### config.mk
export PLATFORM = asap7
export DESIGN_NAME = sipo_frame_ctrl
export DESIGN_NICKNAME = d
export VERILOG_FILES = /design/src/rtl/sipo_frame_ctrl.sv
export SDC_FILE = /design/constraint.sdc
export NUM_CORES = 1
export LEC_CHECK = 0
export BUFFER_PORTS_ARGS = -buffer_cell BUFx4_ASAP7_75t_R
export CAP_MARGIN = 20
export CORE_ASPECT_RATIO = 1.1
export CORE_MARGIN = 1.2
export CORE_UTILIZATION = 49
export CORNER = TC
export CTS_CLUSTER_SIZE = 8
export DETAILED_ROUTE_END_ITERATION = 7
export PLACE_DENSITY = 0.81
export SLEW_MARGIN = 15
export SYNTH_ARGS = -nofsm -noshare
export SYNTH_HDL_FRONTEND = slang
export SYNTH_SLANG_ARGS = --single-unit
export TNS_END_PERCENT = 10
### constraint.sdc
# times in ps, capacitances in fF
create_clock -name clk -period 345 [get_ports clk]
set_input_delay 34.5 -clock clk [delete_from_list [all_inputs] [get_ports clk]]
set_output_delay 34.5 -clock clk [all_outputs]
set_load 2 [all_outputs]
### src/rtl/sipo_frame_ctrl.sv
// sipo_frame_ctrl
// Sequencing controller for an 18-word x 16-bit serial-in/parallel-out
// array shifter. Words arrive over a valid/ready handshake. Each accepted
// word is forwarded to the shifter with a one-cycle enable. After WORDS
// shifts the shifter contents are declared a complete frame. The frame is
// held frozen until the consumer takes it, and then the controller refills.
module sipo_frame_ctrl #(
    parameter int WORDS = 18,
    parameter int DW    = 16,
    parameter int CW    = 5
) (
    input  logic          clk,
    input  logic          rst,
    input  logic [DW-1:0] in_data,
    input  logic          in_valid,
    output logic          in_ready,
    input  logic          flush,
    output logic [DW-1:0] sh_data,
    output logic          sh_en,
    output logic          frame_valid,
    input  logic          frame_ready,
    output logic [CW-1:0] word_cnt,
    output logic [15:0]   frame_count
);

    typedef enum logic {
        FILL = 1'b0,
        FULL = 1'b1
    } state_t;

    state_t        r_state;
    state_t        w_nextState;
    logic [CW-1:0] r_wordCnt;
    logic [CW-1:0] w_nextWordCnt;
    logic          r_frameValid;
    logic          w_nextFrameValid;
    logic [15:0]   r_frameCount;
    logic          w_handoff;
    logic          w_accept;
    logic          w_ready;

    // Handshake and shifter drive: purely combinational so the shifter captures on the controller's edge
    always_comb begin
        w_ready  = 1'b0;
        w_accept = 1'b0;
        w_ready  = (r_state == FILL) & ~flush & ~rst;
        w_accept = in_valid & w_ready;
    end

    assign in_ready    = w_ready;
    assign sh_en       = w_accept;
    assign sh_data     = in_data;
    assign frame_valid = r_frameValid;
    assign word_cnt    = r_wordCnt;
    assign frame_count = r_frameCount;

    // Next-state logic: flush overrides everything, including a simultaneous handoff
    always_comb begin
        w_nextState      = r_state;
        w_nextWordCnt    = r_wordCnt;
        w_nextFrameValid = r_frameValid;
        w_handoff        = 1'b0;
        if (flush) begin
            w_nextState      = FILL;
            w_nextWordCnt    = '0;
            w_nextFrameValid = 1'b0;
        end else begin
            case (r_state)
                FILL: begin
                    if (w_accept) begin
                        if (r_wordCnt == CW'(WORDS - 1)) begin
                            w_nextWordCnt    = CW'(WORDS);
                            w_nextState      = FULL;
                            w_nextFrameValid = 1'b1;
                        end else begin
                            w_nextWordCnt = r_wordCnt + 1'b1;
                        end
                    end
                end
                FULL: begin
                    if (r_frameValid && frame_ready) begin
                        w_nextState      = FILL;
                        w_nextWordCnt    = '0;
                        w_nextFrameValid = 1'b0;
                        w_handoff        = 1'b1;
                    end
                end
                default: begin
                    w_nextState      = FILL;
                    w_nextWordCnt    = '0;
                    w_nextFrameValid = 1'b0;
                end
            endcase
        end
    end

    // State, word counter and frame flag registers with synchronous reset
    always_ff @(posedge clk) begin
        if (rst) begin
            r_state      <= FILL;
            r_wordCnt    <= '0;
            r_frameValid <= 1'b0;
        end else begin
            r_state      <= w_nextState;
            r_wordCnt    <= w_nextWordCnt;
            r_frameValid <= w_nextFrameValid;
        end
    end

    // Completed-frame counter: wraps modulo 2^16 and only moves on a real handoff
    always_ff @(posedge clk) begin
        if (rst) begin
            r_frameCount <= 16'd0;
        end else if (w_handoff) begin
            r_frameCount <= r_frameCount + 16'd1;
        end
    end

endmodule

**After elaboration in Yosys (flattened, before gate mapping)**

Index checks and enable logic that the tools add are counted.

- Output and inout bits: 40
- Input bits: 21
- Logic and storage cells: 35
- Flip-flop bits (word level): 23

- Bitwise operators: 6
- Reductions and logical operators: 4
- Multiplexer cells: 15
- Add/subtract/negate cells: 2
- Eq/ne operators: 4

Operator list:

| cell | number |
|---|---|
| $add 16x1->16 const B | 1 |
| $mux 5 | 3 |
| $pmux 5 s2 | 1 |
| $mux 1 | 9 |
| $add 5x1->5 const B | 1 |
| $eq 5x5->1 const B | 1 |
| $ne 2x1->1 const B | 2 |
| $pmux 1 s2 | 2 |
| $and 1x1->1 | 3 |
| $not 1->1 | 3 |
| $reduce_and 3->1 | 1 |
| $ne 2x2->1 const B | 1 |
| $reduce_and 2->1 | 1 |
| $reduce_or 2->1 | 1 |
| $logic_and 1x1->1 | 1 |

**Logic depth before layout (Yosys ltp)**

Gate-level depths: netlist of run 1.

- Depth after elaboration: 6
- Depth in mapped cells: 6
- Gate-level depth less buffers: 5

**Worst setup path before layout of run 1**

OpenSTA, ideal clock, no wires.

- Path kind: reg-to-reg
- Start point: register r_frameCount[0], in the netlist frame_count[0]
- End point: register r_frameCount[14], in the netlist frame_count[14]
- Buffers on the path: 1
- Cell stages (with the launch flop): 6
- Data required time: 324.1 ps
- Library setup time: 20.9 ps
- Data arrival time: 236.5 ps
- Clock period less this slack: 257.4 ps
- Slack: 87.6 ps
- Cell sequence: DFFHQNx1 > OR3x1 > OR4x2 > BUFx3 > OR5x1 > OAI21x1

- Cells in the longest elaborated chain, start to end: 1

Ends and longest elaborated chain:

| item | line | RTL |
|---|---|---|
| from (decl) | 37 | `logic [15:0] r_frameCount;` |
| from (signal assigned) | 115 | `r_frameCount <= r_frameCount + 16'd1;` |
| $add 16x1->16 | 115 |  |

Every way passes these cells.
A chain may end at the register's enable or synchronous reset.

**Worst setup path in the final report of run 1**

- Start point: register r_state
- End point: output sh_en

- Cells in the longest elaborated chain, start to end: 4

Ends and longest elaborated chain:

| item | line | RTL |
|---|---|---|
| from (decl) | 31 | `state_t r_state;` |
| from (signal assigned) | 104 | `r_state <= w_nextState;` |
| $not 1->1 | -- |  |
| $and 1x1->1 (2 in series) | 46 | `w_ready = (r_state == FILL) & ~flush & ~rst;` |
| $and 1x1->1 | 47 | `w_accept = in_valid & w_ready;` |
| to (decl) | 19 | `output logic sh_en,` |

Every way passes these cells.

==> results of run 1 <==
==> area by class of cell <==
type	count	area, µm²
Clock buffer	4	0.292
Fill cell	190	14.4
Inverter	28	1.22
Multi-Input combinational cell	86	9.07
Sequential cell	23	6.71
Tap cell	46	1.34
Timing Repair Buffer	28	2.86
==> placed cells by master, fill, tap and decap left out <==
cell type,n
OA21x2,5
OR5x1,7
OR2x2,7
BUFx2,4
AO31x2,2
AO21x1,5
BUFx4,28
INVx1,28
NAND2x1,3
AOI211x1,1
OR3x1,6
AO221x1,1
OR4x2,1
XNOR2x2,2
OAI21x1,6
NOR3x1,2
AND4x1,1
OR4x1,5
OA211x2,4
AND3x1,15
AOI21x1,1
AND5x1,3
AND2x2,2
NOR2x1,6
OR3x2,1
DFFHQNx1,23
==> cells by family (layout without fill, tap and decap cells) <==
group | count (synthesis) | in the layout | synth area share, %
AND/OR/NAND/NOR | 59 | 59 | 31.0
XOR/XNOR | 2 | 2 | 1.74
buffers and inverters | 48 | 60 | 14.6
AO/OA/AOI/OAI | 25 | 25 | 16.3
flip-flops | 23 | 23 | 36.3
==> flip-flops by register name, summed over array words and instances (netlist names) <==
| register | count |
|---|---|
| frame_count | 16 |
| frame_valid | 1 |
| word_cnt | 5 |
| r_state | 1 |
==> worst max-delay path by stage <==
| stage | endpoint | cells past startpoint | from | slack, ps |
|---|---|---|---|---|
| floorplan | frame_count[14]$_SDFFE_PP0P_ | 5 | frame_count[0]$_SDFFE_PP0P_ | 88 |
| CTS | sh_en | 4 | r_state$_SDFF_PP0_ | 75 |
| global placement | frame_count[8]$_SDFFE_PP0P_ | 4 | frame_count[0]$_SDFFE_PP0P_ | 86 |
| global route | sh_en | 4 | r_state$_SDFF_PP0_ | 67 |
| detailed placement | frame_count[8]$_SDFFE_PP0P_ | 4 | frame_count[0]$_SDFFE_PP0P_ | 81 |
| finish | sh_en | 4 | r_state$_SDFF_PP0_ | 73 |
==> worst register-to-register path: cells and delay by family (launching register included) <==
| kind | cells | stage delay (ps) |
|---|---|---|
| AND/OR/NAND/NOR | 3 | 166 |
| flip-flops | 1 | 75 |
| AO/OA/AOI/OAI | 1 | 15 |
==> layer usage <==
| metal | vias up | global-route usage [%] | share of wire (%) | wire length (µm) |
|---|---|---|---|---|
| M1 | 548 | - | - | - |
| M2 | 711 | 12.0 | 36 | 123 |
| M3 | 95 | 11.8 | 50 | 169 |
| M4 | 43 | 1.88 | 8.6 | 29 |
| M5 | 4 | 2.41 | 4.2 | 14 |
| M6 | 0 | 0.180 | 0.30 | 1 |
| M7 | - | 0 | 0 | 0 |
==> power groups by stage <==
stage	clock [mW]	combinational (mW)	sequential, mW
after global routing	0.0379	0.00700	0.0785
final	0.0356	0.00668	0.0785
after floorplan	0	0.00871	0.0821
after CTS	0.0359	0.00669	0.0785
after global placement	0	0.00658	0.0822
after detailed placement	0	0.00667	0.0822
==> run_results.csv, run 1 <==
group,metric,value,unit
critical_path,cp_slowest_stage_delay,82,ps
floorplanning,start_util,51.5,%
synthesis,synthesis.area,18.5,µm²
routing,vias_per_cell,6.52,
pwr,p_per_area,5620,nW/µm²
critical_path,critPathKind,"reg2out",
sta,maxSlewHeadroom,70.9,%
min_path,hold_depth,2,
min_path,hp-class,"in2reg",
sta,fin_crit,272,ps
routing,drt_pre_antenna_iters,2,
clocking,worstSkewPairLatency,49,ps
critical_path,required,311,ps
floorplanning,pin_count,61,
routing,drt_iter0_markers,36,
pwr,peakVddDrop,4.07,mV
pwr,combPwrFrac,5.5,%
placed_design,dpl-instance-area,21.2,µm²
floorplanning,die_x,8.25,µm
routing,post-route-drc-count,0,
synthesis,yosysMostFrequentCell,"INVx1",
clocking,clock_sinks,23,
pwr,p_int,93.0,µW
finish,final_core_util,59.9,%
critical_path,ff2ff_setup_slack,77,ps
sta,drv_slew,0,
global_routing,grt_pass1_vias,1298,
pwr,p_switching,27.7,µW
critical_path,crit_chain,"NAND2x1, OR2x2, INVx1, BUFx4",
global_routing,grt_overflow,0,
critical_path,start_kind,"flip-flop",
critical_path,reg2reg_depth,4,
finish,drive_gt1_share,33.1,%
routing,ant_nets,0,
synthesis,yosysWarnings,1,
placed_design,pre_cts_ws,81.4,ps
global_routing,grt_usage,5.80,%
critical_path,cp_max_fo,8,
finish,stdcell_area,21.5,µm²
synthesis,synth_area_leaders,"DFFHQNx1 (36%), BUFx2 (7.5%), AND3x1 (7.1%)",
placed_design,dp.cells,211,
finish,final_nets,191,
floorplanning,rows,23,
synthesis,yosys_register_bits,23,
pwr,p_seq_share,65.0,%
pwr,clock_power_share,29.5,%
routing,wl_per_cell,1.57,µm
sta,finalHoldViolations,0,
clocking,cts_made_buffers,3,
clocking,post-cts-setup-buffers,0,
routing,vias,1401,
floorplanning,die_h,8.84,µm
critical_path,crit_slowest_cell,"DFFHQNx1",
clocking,cts_max_level,1,
global_routing,grt_max_degree,15,
sta,fin_skew,4.36,ps
placed_design,io_buffers,28,
critical_path,endpoint_kind,"primary output",
synthesis,yosysSeqAreaShare,36.3,%
clocking,cts.repair.resized,0,
finish,final_cells,215,
synthesis,synth_cell_types,26,
critical_path,critPathTopFamily,"flip-flops",
sta,grt_setup_unrepaired,"false",
synthesis,ys.flop_type,"DFFHQNx1",
critical_path,critPathBufInv,2,
sta,layout_setup_ws,73.4,ps
clocking,cts_hold_buf,0,
finish,n_antenna_cell,0,
floorplanning,core,35.9,µm²
synthesis,synth_cells,157,
routing,wirelength,337,µm
job,cap_viol_max_count,0,
pwr,p_leak,21.3,nW
finish,area_delta_synth_final,16.3,%
sta,setup_viol,0,
synthesis,syn_nets,178,
sta,fmax,3.68,GHz
synthesis,yosysTopAreaCell,"DFFHQNx1",
synthesis,avgSynthCellArea,0.118,µm²
placed_design,routabilityCongestion,0.474,
sta,hold_ws,5.98,ps
sta,worstMarginPinSlew,93.2,ps
sta,tns,0,ps
pwr,power.share.switching,23.0,%
clocking,cts_buffer_depth,2,
synthesis,async_reset_ff_share,0,%
run_status,outcome,"completed",
global_routing,grt_pass1_wl,555,µm
floorplanning,die_area,73.0,µm²
pwr,power,121,µW
synthesis,synth_common_cells,"INVx1 (28), DFFHQNx1 (23), BUFx2 (19), AND3x1 (15)",
critical_path,reg2reg_from,"frame_count[0]$_SDFFE_PP0P_",
clocking,clk_pin_slew,39,ps
min_path,min_to,"frame_count[13]$_SDFFE_PP0P_",
clocking,cts_tree,"done",
synthesis,synth.top_cell.area_share,36.3,%
sta,fin_crit_sh,78.7,%
critical_path,worst_r2r_endpoint,"frame_count[8]$_SDFFE_PP0P_",
critical_path,critPathArrivalTime,237,ps
min_path,min_from,"rst",
placed_design,dpl.hpwl,258,µm
clocking,root_buffer,"BUFx2",
Note: power is estimated with default switching activity, not from simulation.
==> inputs of run 2 (changes only) <==
Settings changed: CORE_UTILIZATION 49 to 44, PLACE_DENSITY 0.81 to 0.77.
Clock period 345 ps to 230 ps, I/O delays scaled along.
==> run_results.csv, run 2 (synthesis gave the netlist of run 1 again) <==
group,metric,value,unit
run_status,outcome,"finished, violations left",
run_status,violations,"setup timing",
finish,final_cells,238,
sta,tns,-60.6,ps
finish,n_antenna_cell,0,
critical_path,cp_slowest_stage_delay,60,ps
sta,maxSlewHeadroom,82.4,%
routing,vias_per_cell,6.19,
sta,fin_crit_sh,105,%
pwr,power,183,µW
clocking,cts_made_buffers,3,
sta,finalHoldViolations,0,
finish,largest_reg_flops,16,
routing,ant_nets,0,
pwr,p_leak,25.9,nW
pwr,p_seq_share,64.4,%
global_routing,grt_max_degree,13,
routing,drt_iter0_markers,18,
placed_design,dp.cells,233,
sta,grt_setup_unrepaired,"true",
placed_design,routabilityCongestion,0.483,
placed_design,io_buffers,28,
clocking,worstSkewPairLatency,48,ps
critical_path,start_kind,"flip-flop",
critical_path,critPathArrivalTime,291,ps
sta,drv_slew,0,
floorplanning,start_util,46.7,%
sta,setup_viol,10,
job,cap_viol_max_count,0,
placed_design,dpl.hpwl,303,µm
floorplanning,rows,24,
clocking,cts_buffer_depth,2,
floorplanning,die_x,8.58,µm
finish,final_nets,212,
clocking,cts_max_level,1,
clocking,clk_pin_slew,39,ps
routing,post-route-drc-count,0,
finish,final_cell_mix,"BUFx4 (28), INVx1 (27), DFFHQNx1 (23)",
finish,drive_gt1_share,42.6,%
critical_path,crit_chain,"BUFx3, BUFx6f, OR4x2, OR4x1, OA211x2",
critical_path,required,279,ps
routing,m3_wirelength,181,µm
critical_path,crit_slowest_cell,"DFFHQNx1",
clocking,cts_hold_buf,0,
pwr,combPwrFrac,6.1,%
critical_path,endpoint_kind,"flip-flop",
sta,layout_setup_ws,-12.3,ps
pwr,power.share.switching,23.2,%
critical_path,critPathKind,"reg2reg",
floorplanning,die_h,9.20,µm
routing,m2_length,134,µm
routing,drt_pre_antenna_iters,4,
sta,fin_crit,242,ps
global_routing,grt_overflow,0,
pwr,p_per_area,7650,nW/µm²
routing,vias,1474,
floorplanning,die_area,78.9,µm²
pwr,p_int,140,µW
pwr,peakVddDrop,2.22,mV
sta,worstMarginPinSlew,56.4,ps
sta,hold_ws,2.40,ps
global_routing,grt_pass1_wl,637,µm
global_routing,grt_pass1_vias,1441,
routing,wl_m4,38,µm
routing,wirelength,383,µm
finish,final_core_util,60.4,%
floorplanning,pin_count,61,
critical_path,cp_max_fo,7,
floorplanning,core,39.5,µm²
sta,fmax,4.13,GHz
clocking,root_buffer,"BUFx2",
finish,area_delta_synth_final,29.4,%
global_routing,grt_usage,5.98,%
routing,wl_per_cell,1.61,µm
clocking,clock_sinks,23,
min_path,hp-class,"in2reg",
pwr,p_switching,42.5,µW
clocking,cts_tree,"done",
pwr,clock_power_share,29.5,%
sta,fin_skew,3.71,ps
finish,final_common_cell,"BUFx4",
==> run 2: changes by cell type in the layout (fill, tap and decap cells not counted) <==
cell and change:
AND5x1 -2, NAND2x1 -1, BUFx4f +1, BUFx3 +19, INVx2 +1, INVx1 -1, NAND2x2 +1, AND5x2 +2
BUFx6f +1
==> run 2: per-stage QoR <==
stage / worst slack (ps) / cell area [µm²]
after floorplan: -20.1 / 18.5
after global placement: -4.00 / 23.0
after detailed placement: -7.87 / 23.0
after CTS: -11.8 / 23.7
after global routing: -16.8 / 23.9
final: -12.3 / 23.9
==> run 2: area by class of cell <==
cell class,count,area (µm²)
Clock buffer,4,0.292
Fill cell,228,15.6
Inverter,28,1.24
Multi-Input combinational cell,86,9.48
Sequential cell,23,6.71
Tap cell,48,1.40
Timing Repair Buffer,49,4.78
==> run 2: worst paths after layout <==
| check | startpoint | to | slack (ps) | cells after the start |
|---|---|---|---|---|
| worst max-delay path | r_state$_SDFF_PP0_ | frame_count[12]$_SDFFE_PP0P_ | -12 | 5 |
| worst min-delay path | flush | frame_count[0]$_SDFFE_PP0P_ | 2 | 3 |
| worst max register to register | r_state$_SDFF_PP0_ | frame_count[12]$_SDFFE_PP0P_ | -12 | 5 |
| worst min register to register | frame_count[15]$_SDFFE_PP0P_ | frame_count[15]$_SDFFE_PP0P_ | 66 | 2 |
==> run 2: power groups by stage <==
stage	clock network, mW	registers [mW]	logic (mW)
6_report	0.0539	0.118	0.0111
5_1_grt	0.0580	0.118	0.0117
4_1_cts	0.0543	0.118	0.0111
3_5_place_dp	0	0.123	0.0108
3_3_place_gp	0	0.123	0.0108
2_1_floorplan	0	0.123	0.0131
==> run 2: worst max-delay path, delay by kind of cell, from the launching register on <==
family          cells  cell delay, ps
compound gates      1              38
flops               1              60
simple gates        2             102
buf+inv             2              41
==> run 2: timing repair <==
action / CTS / global route
setup buffers: 1 / 0
pin swaps: 3 / 3
resized for setup: 4 / 2
endpoints found under the hold margin: 0 / 0
endpoints found under the setup margin: 12 / 13
==> run 2: routing by layer <==
layer	track usage (%)	up-vias	part of all wire (%)
M4	2.79	47	9.9
M1	-	590	-
M7	0	-	0
M6	0.326	0	0.26
M3	11.7	74	47
M5	3.23	8	7.3
M2	11.4	755	35
==> inputs of run 3 (changes only) <==
Settings changed: MAX_ROUTING_LAYER from default to M5.
==> run_results.csv, run 3 (synthesis gave the netlist of run 1 again) <==
group,metric,value,unit
run_status,outcome,"finished, violations left",
run_status,violations,"setup timing",
floorplanning,rows,24,
finish,area_delta_synth_final,29.4,%
placed_design,io_buffers,28,
clocking,worstSkewPairLatency,49,ps
critical_path,crit_chain,"BUFx3, BUFx6f, OR4x2, OR4x1, OA211x2",
clocking,cts_max_level,1,
clocking,cts_buffer_depth,2,
pwr,peakVddDrop,2.24,mV
min_path,hold_depth,3,
sta,finalHoldViolations,0,
critical_path,critPathKind,"reg2reg",
critical_path,critPathArrivalTime,292,ps
clocking,cts_made_buffers,3,
sta,tns,-65.7,ps
floorplanning,core,39.5,µm²
placed_design,dpl.hpwl,303,µm
sta,fmax,4.12,GHz
finish,largest_reg_flops,16,
sta,fin_crit,243,ps
floorplanning,pin_count,61,
routing,post-route-drc-count,0,
critical_path,cp_slowest_stage_delay,61,ps
finish,final_nets,212,
routing,wl_per_cell,1.61,µm
global_routing,grt_max_degree,13,
sta,layout_setup_ws,-12.5,ps
clocking,clock_sinks,23,
global_routing,grt_usage,7.77,%
finish,final_core_util,60.4,%
finish,n_antenna_cell,0,
clocking,cts_tree,"done",
sta,fin_crit_sh,105,%
pwr,p_leak,25.9,nW
floorplanning,die_x,8.58,µm
critical_path,critPathTopFamily,"simple AND/OR/NAND/NOR gates",
placed_design,routabilityCongestion,0.520,
routing,drt_pre_antenna_iters,4,
finish,drive_gt1_share,42.6,%
sta,worstMarginPinSlew,57.0,ps
critical_path,required,279,ps
clocking,root_buffer,"BUFx2",
min_path,hp-class,"in2reg",
global_routing,grt_pass1_wl,637,µm
critical_path,cp.depth,5,
global_routing,grt_overflow,0,
routing,wirelength,383,µm
finish,final_cell_mix,"BUFx4 (28), INVx1 (27), DFFHQNx1 (23)",
critical_path,start_kind,"flip-flop",
pwr,p_per_area,7660,nW/µm²
clocking,clk_pin_slew,40,ps
clocking,cts_hold_buf,0,
routing,vias,1469,
critical_path,critPathBufInv,2,
sta,drv_slew,0,
critical_path,reg2reg_depth,5,
sta,setup_viol,10,
critical_path,crit_slowest_cell,"DFFHQNx1",
sta,grt_setup_unrepaired,"true",
sta,fin_skew,4.00,ps
floorplanning,start_util,46.7,%
finish,fillers,228,
sta,maxSlewHeadroom,82.2,%
job,cap_viol_max_count,0,
critical_path,cp_max_fo,7,
routing,ant_nets,0,
routing,vias_per_cell,6.17,
floorplanning,die_area,78.9,µm²
finish,final_common_cell,"BUFx4",
routing,drt_iter0_markers,22,
critical_path,endpoint_kind,"flip-flop",
global_routing,grt_pass1_vias,1445,
floorplanning,die_h,9.20,µm
[run 3: cell counts in the layout (fill, tap and decap cells not counted)]
No cell type changed its count.
[run 3: worst paths after layout]
check                                             startpoint                           end  slack (ps)
worst max-delay path                      r_state$_SDFF_PP0_  frame_count[12]$_SDFFE_PP0P_         -13
worst min-delay path                                   flush   frame_count[0]$_SDFFE_PP0P_           2
worst max register to register            r_state$_SDFF_PP0_  frame_count[12]$_SDFFE_PP0P_         -13
worst min register to register  frame_count[15]$_SDFFE_PP0P_  frame_count[15]$_SDFFE_PP0P_          66
[run 3: per-stage QoR]
stage	worst slack, ps	std cells	cell area [µm²]	power (mW)	hold WS, ps
after detailed placement	-7.89	233	23.0	0.134	46.0
final	-12.5	238	23.9	0.183	2.18
after floorplan	-20.1	157	18.5	0.136	34.3
after global routing	-16.8	238	23.9	0.187	0.187
after global placement	-4.03	233	23.0	0.134	46.0
after CTS	-11.9	238	23.7	0.183	0.675
[run 3: layout make-up]
cell class / instances / area [µm²] / area share, %
sequential: 23 / 6.71 / 28.1
inverter: 28 / 1.24 / 5.19
clock buffer: 4 / 0.292 / 1.22
tap: 48 / 1.40 / 5.86
multi-input combinational: 86 / 9.48 / 39.7
timing repair buffer: 49 / 4.78 / 20.0
[run 3: routing by layer]
metal  GRT usage, %  up-vias  routed length (µm)
M3             11.2       71                 175
M4             2.68       55                  32
M1                -      590                   -
M5             3.82        0                  34
M2             11.6      753                 140
M6                -        0                   0
M7                -        -                   0
[run 3: what timing repair did]
item                       4_1_cts  5_1_grt
setup endpoints to repair       12       13
gates resized for setup          4        2
cloned                           0        0
pin swaps                        3        3
setup buffers                    1        0
hold endpoints to repair         0        0
[run 3: tightest hold or removal path, delay by kind of cell]
family,cells,cell delay [ps]
compound gates,1,10
simple gates,1,15
buf+inv,1,23
[run 3: power by group]
| group | switching (mW) | internal (mW) | leakage [nW] |
|---|---|---|---|
| logic | 0.00610 | 0.00502 | 20.6 |
| registers | 0.000329 | 0.117 | 5.03 |
| clock network | 0.0363 | 0.0178 | 0.273 |
| total | 0.0427 | 0.140 | 25.9 |
